<file path="src/rtl/simple_bus_mem_slave.sv">
// simple_bus_mem_slave
//   Slave end of the simple_bus protocol: a byte-wide memory servicing single
//   read, single write and burst-read transactions.
//
// Ports
//   clk, rst        bus clock; asynchronous active-high reset
//   req  / gnt      master bus request / registered slave grant
//   addr, mode      transaction address and type (00 rd, 01 wr, 10 burst rd, 11 reserved)
//   start           qualifies addr/mode/data_i while gnt=1
//   rdy             one beat completes in this cycle
//   data_i          write data from the master
//   data_o, data_oe read data and its drive enable (high on read-beat rdy cycles only)
//   err             error response, meaningful only while rdy=1
//
// Handshake: the master raises req and holds it until it sees gnt. A command
// is accepted on any rising edge where the slave is GRANTED and start=1; that
// edge captures addr/mode/data_i and ends the grant. The slave then answers
// with one rdy beat (or BURST_LEN consecutive beats for a burst) and the master
// cannot stall them: every rdy cycle is a completed beat.
module simple_bus_mem_slave #(
  parameter int DEPTH       = 256,
  parameter int WAIT_CYCLES = 1,
  parameter int BURST_LEN   = 4
) (
  input  logic       clk,
  input  logic       rst,
  input  logic       req,
  output logic       gnt,
  input  logic [7:0] addr,
  input  logic [1:0] mode,
  input  logic       start,
  output logic       rdy,
  input  logic [7:0] data_i,
  output logic [7:0] data_o,
  output logic       data_oe,
  output logic       err
);

  localparam int         AW         = (DEPTH > 1) ? $clog2(DEPTH) : 1;
  localparam logic [8:0] DEPTH_W    = 9'(DEPTH);
  localparam logic [3:0] WAIT_LAST  = 4'((WAIT_CYCLES > 0) ? (WAIT_CYCLES - 1) : 0);
  localparam logic [3:0] BEAT_LAST  = 4'(BURST_LEN - 1);
  localparam logic [1:0] MODE_WRITE = 2'b01;
  localparam logic [1:0] MODE_BURST = 2'b10;
  localparam logic [1:0] MODE_RSVD  = 2'b11;

  typedef enum logic [2:0] {
    S_IDLE,
    S_GRANTED,
    S_WAIT,
    S_RESP,
    S_ERR
  } state_t;

  state_t     state_q, state_d;
  logic       gnt_q, gnt_d;
  logic [7:0] addr_q, addr_d;
  logic [1:0] mode_q, mode_d;
  logic [7:0] wdata_q, wdata_d;
  logic [3:0] wait_cnt_q, wait_cnt_d;
  logic [3:0] beat_q, beat_d;

  logic [7:0] mem_q [DEPTH];
  logic       mem_we;

  logic [7:0] beat_addr;
  logic       beat_in_range;
  logic       addr_in_range;

  // Single transfers keep beat_q at zero, so beat_addr is the captured
  // address for them; bursts walk it with natural 8-bit wrap.
  assign beat_addr     = addr_q + {4'd0, beat_q};
  assign beat_in_range = ({1'b0, beat_addr} < DEPTH_W);
  assign addr_in_range = ({1'b0, addr} < DEPTH_W);

  assign gnt = gnt_q;

  always_comb begin
    state_d    = state_q;
    addr_d     = addr_q;
    mode_d     = mode_q;
    wdata_d    = wdata_q;
    wait_cnt_d = wait_cnt_q;
    beat_d     = beat_q;
    mem_we     = 1'b0;
    rdy        = 1'b0;
    data_o     = 8'h00;
    data_oe    = 1'b0;
    err        = 1'b0;

    case (state_q)
      S_IDLE: begin
        if (req) state_d = S_GRANTED;
      end

      S_GRANTED: begin
        // start wins over a simultaneous req drop.
        if (start) begin
          addr_d     = addr;
          mode_d     = mode;
          wdata_d    = data_i;
          wait_cnt_d = 4'd0;
          beat_d     = 4'd0;
          if (mode == MODE_RSVD || !addr_in_range) state_d = S_ERR;
          else if (WAIT_CYCLES == 0)               state_d = S_RESP;
          else                                     state_d = S_WAIT;
        end else if (!req) begin
          state_d = S_IDLE;
        end
      end

      S_WAIT: begin
        if (wait_cnt_q == WAIT_LAST) state_d = S_RESP;
        else                         wait_cnt_d = wait_cnt_q + 4'd1;
      end

      S_RESP: begin
        rdy = 1'b1;
        case (mode_q)
          MODE_WRITE: begin
            mem_we  = 1'b1;
            state_d = S_IDLE;
          end
          MODE_BURST: begin
            data_oe = 1'b1;
            // Beats past the end of memory report err but keep the burst length.
            if (beat_in_range) data_o = mem_q[beat_addr[AW-1:0]];
            else               err    = 1'b1;
            if (beat_q == BEAT_LAST) state_d = S_IDLE;
            else                     beat_d  = beat_q + 4'd1;
          end
          default: begin
            data_oe = 1'b1;
            data_o  = mem_q[beat_addr[AW-1:0]];
            state_d = S_IDLE;
          end
        endcase
      end

      S_ERR: begin
        rdy     = 1'b1;
        err     = 1'b1;
        state_d = S_IDLE;
      end

      default: state_d = S_IDLE;
    endcase

    // Grant is a registered decode of the next state, never a path from req.
    gnt_d = (state_d == S_GRANTED);
  end

  always_ff @(posedge clk or posedge rst) begin
    if (rst) begin
      state_q    <= S_IDLE;
      gnt_q      <= 1'b0;
      addr_q     <= 8'h00;
      mode_q     <= 2'b00;
      wdata_q    <= 8'h00;
      wait_cnt_q <= 4'd0;
      beat_q     <= 4'd0;
    end else begin
      state_q    <= state_d;
      gnt_q      <= gnt_d;
      addr_q     <= addr_d;
      mode_q     <= mode_d;
      wdata_q    <= wdata_d;
      wait_cnt_q <= wait_cnt_d;
      beat_q     <= beat_d;
    end
  end

  // Writes only reach memory at the end of the write rdy cycle, so a reset
  // landing earlier in the transaction discards the pending data.
  always_ff @(posedge clk or posedge rst) begin
    if (rst) begin
      for (int i = 0; i < DEPTH; i++) mem_q[i] <= 8'h00;
    end else if (mem_we) begin
      mem_q[addr_q[AW-1:0]] <= wdata_q;
    end
  end

endmodule

</file>
<file path="config.mk">
export PLATFORM = ihp-sg13g2
export DESIGN_NAME = simple_bus_mem_slave
export DESIGN_NICKNAME = d
export VERILOG_FILES = /design/src/rtl/simple_bus_mem_slave.sv
export SDC_FILE = /design/constraint.sdc
export NUM_CORES = 2
export LEC_CHECK = 0
export BUFFER_PORTS_ARGS = -buffer_cell sg13g2_buf_2
export CORE_MARGIN = 20
export CORE_UTILIZATION = 50
export CTS_CLUSTER_SIZE = 7
export DETAILED_ROUTE_END_ITERATION = 10
export GPL_TIMING_DRIVEN = 0
export MAX_ROUTING_LAYER = Metal4
export PLACE_DENSITY = 0.68
export REMOVE_ABC_BUFFERS = 1
export SYNTH_ARGS = -nofsm -noshare
export SYNTH_HDL_FRONTEND = slang
export SYNTH_SLANG_ARGS = --single-unit
</file>
<file path="constraint.sdc">
create_clock -name clk -period 112.6 [get_ports clk]
set_input_delay 11.26 -clock clk [delete_from_list [all_inputs] [get_ports clk]]
set_output_delay 11.26 -clock clk [all_outputs]
set_load 0.03 [all_outputs]
</file>
==> out/summary.txt <==
Area fraction of the dominant cell type after synthesis - 0.573
Gp weighted congestion - 0.560
Largest net degree at the start of global routing - 17
WL per Instance - 55.7 um
N_taps - 0
Syn Area/Cell - 28.8 um^2
Synth warnings - 1
Failing checks - fanout limit
Final Critical Period - 16.51 ns
Port buffer count - 33
Worst Hold End - mem_q[150]$_DFFE_PP0P_
Slew @ Worst Pin - 1.01 ns
Tcrit/Tclk final - 0.147
Area growth syn-to-layout - 9.70%
Worst hold path type - reg2reg
Tot Pwr - 2580 uW
Num rows - 157
Cells on Worst Hold Path - 1
Post-placement cell count - 6488
Worst Path Required - 101.34 ns
Mapped Cells - 6172
Post-route ant nets - 0
Relative slew slack - 0.597
Clock Pin Slew Worst Setup and Hold Paths - 0.02 ns
CTS root buffer - buf_16
Worst IR drop on VDD - 0.000252 V
Max-capacitance violation count - 0
Final HPWL DP - 277000 um
Post-synth cell types - 34
Critical path arrival - 5.25 ns
CTS Buffer Depth - 4
Slew Viols, Final - 0
Finished Layout Cells - 6894
Initial drt markers - 3298
R2R cell count - 7
Post CTS Setup Buffer Count - 0
Post-synthesis sequential area ratio - 0.573
Synthesized flop and latch total - 2078
Final wirelength - 384000 um
Hold-fix buffers, CTS - 0
Worst r2r src - addr_q[3]$_DFFE_PP0P_
Fraction of layout cells with a size suffix above 1 - 0.0643
Worst hold start - mem_q[150]$_DFFE_PP0P_
Total Routing Usage GR - 0.163
Synth area leaders - dfrbpq_1, mux2_1, mux4_1, buf_4, nand2_1
DIE AREA - 0.405 mm^2
Nets@finish - 6890
CTS H-tree lvls - 6
Setup TNS - 0 ns
DR vias/cell - 8.16
Crit-path slowest cell - nand4_1
# DRC - 0
F_max - 60.6 MHz
GRT Residual Overflow - 0
Setup CP Type - reg2out
Largest area contributor in the netlist - dfrbpq_1
Via count - 56233
Die Wd - 636 um
Max FO, Critical Path - 8
Die H - 636 um
Lkg Pwr - 11.6 uW
First-pass GRT wire length - 545000 um
Clock tree sinks - 2078
Vias in the first global route - 61147
Final hold vios - 0
Clock latency on the worst-skew pair - 0.46 ns
Slowest stage delay, CP - 0.58 ns
Outcome - finished, violations left
Crit-path cells - buf_1 -> buf_1 -> a22oi_1 -> o21ai_1 -> nand2_2 -> xnor2_1 -> buf_1 -> buf_1 -> buf_1 -> buf_1 -> mux4_1 -> nand2_1 -> nand3_1 -> nand4_1 -> o21ai_1 -> buf_2
Worst flop-to-flop path endpoint - mem_q[184]$_DFFE_PP0P_
P per Cell Area - 13.2 mW/mm^2
Crit start category - register
Clock Skews - 0.0139 ns
RSZ-0062 raised after global routing - no
Initial cell density of the core - 0.503
Flop-to-flop setup slack - 109.28 ns
Initial antenna violation count - 12
Max-fanout violation count - 2
Fill count - 16411
First-pass iteration count of the detailed router - 5
Setup-failing EPs final - 0
Crit. End Element - output pin
I/O Pins - 34
Synthesized area - 0.178 mm^2
Most common cell on crit path - buf_1
TritonCTS Buffers - 378
Core area - 0.354 mm^2
CTS tree - built
PostCTS Resize Cnt - 0
per-layer routing:
metal	up-vias	wire length [um]	GRT usage
Metal2	28637	194000	0.280
Metal1	26394	-	-
Metal5	-	0	-
Metal3	1202	177000	0.197
Metal4	0	12900	0.00427
placed cells by master (no fill, tap or decap):
cell and instances:
a221oi_1 4, buf_2 33, nor2_1 50, nor2b_1 4, nand2b_2 1, or2_1 31, inv_1 8, nand3_1 34
mux4_1 637, xnor2_1 7, nor2b_2 1, mux2_1 2081, nor2_2 1, nor3_1 20, and3_1 8, nand2_2 4
nand2b_1 15, antennanp 4, and2_1 6, a21oi_1 12, dfrbpq_1 2078, xor2_1 8, nor4_1 5, a21o_1 5
nor3_2 1, or3_1 4, a21oi_2 1, buf_16 401, nand2_1 329, buf_1 1053, o21ai_1 32, a22oi_1 2
nand4_1 14
synthesized netlist by cell type:
| master | count |
|---|---|
| a21o_1 | 5 |
| a21oi_1 | 12 |
| a21oi_2 | 1 |
| a221oi_1 | 4 |
| a22oi_1 | 2 |
| and2_1 | 6 |
| and3_1 | 8 |
| buf_1 | 274 |
| buf_16 | 6 |
| buf_2 | 185 |
| buf_4 | 244 |
| buf_8 | 61 |
| dfrbpq_1 | 2078 |
| inv_1 | 7 |
| mux2_1 | 2081 |
| mux4_1 | 637 |
| nand2_1 | 329 |
| nand2_2 | 4 |
| nand2b_1 | 15 |
| nand2b_2 | 1 |
| nand3_1 | 34 |
| nand4_1 | 14 |
| nor2_1 | 50 |
| nor2_2 | 1 |
| nor2b_1 | 4 |
| nor2b_2 | 1 |
| nor3_1 | 20 |
| nor3_2 | 1 |
| nor4_1 | 5 |
| o21ai_1 | 32 |
| or2_1 | 31 |
| or3_1 | 4 |
| xnor2_1 | 7 |
| xor2_1 | 8 |
critical path: cells and delay by family (launching register included):
family	cells	cell delay (ns)
buffers and inverters	7	2.36
AND/OR/NAND/NOR	4	1.08
AO/OA/AOI/OAI	3	0.72
multiplexers	1	0.31
flip-flops	1	0.16
XOR/XNOR	1	0.14
cell type report:
class	instances	area [um^2]	area share
sequential	2078	102000	0.522
inverter	7	38.1	0.000195
clock buffer	401	18200	0.0933
clock inverter	1	5.44	0.0000279
timing repair buffer	1086	7940	0.0407
multi-input combinational	3317	67000	0.344
antenna	4	21.8	0.000112
sequential cells by signal, indices dropped and copies added, names as in the netlist:
| name | cells |
|---|---|
| addr_q | 8 |
| beat_q | 4 |
| gnt | 1 |
| mem_q | 2048 |
| mode_q | 2 |
| state_q | 3 |
| wait_cnt_q | 4 |
| wdata_q | 8 |
logic make-up (layout without fill, tap and decap cells):
family,count (synthesis),in the layout,share of synthesized area
mux,2718,2718,0.349
flops,2078,2078,0.573
buf+inv,777,1495,0.0504
other cells,0,4,0
xor+xnor,15,15,0.00122
simple gates,528,528,0.0237
compound gates,56,56,0.00313
through the flow:
step	setup slack, ns	utilization	area [um^2]	hold WS [ns]
6_report	96.09	0.552	195000	0.313
2_1_floorplan	66.40	-	169000	0.292
5_1_grt	95.73	0.552	195000	0.321
3_3_place_gp	52.80	0.478	169000	0.308
3_5_place_dp	96.73	0.500	177000	0.309
4_1_cts	96.09	0.552	195000	0.316
power breakdown:
group	switching, uW	internal (uW)	total (uW)
clock	244	517	771
combinational	354	411	766
sequential	9.48	1030	1040
how the worst max path moves through the flow:
stage / slack [ns] / start / to
floorplan: 66.40 / rst / addr_q[0]$_DFFE_PP0P_
global placement: 52.80 / rst / mem_q[638]$_DFFE_PP0P_
detailed placement: 96.73 / addr_q[0]$_DFFE_PP0P_ / data_o[3]
CTS: 96.09 / addr_q[0]$_DFFE_PP0P_ / data_o[3]
global route: 95.73 / addr_q[0]$_DFFE_PP0P_ / data_o[3]
finish: 96.09 / addr_q[0]$_DFFE_PP0P_ / data_o[3]
Power figures use the tool's default switching activity.
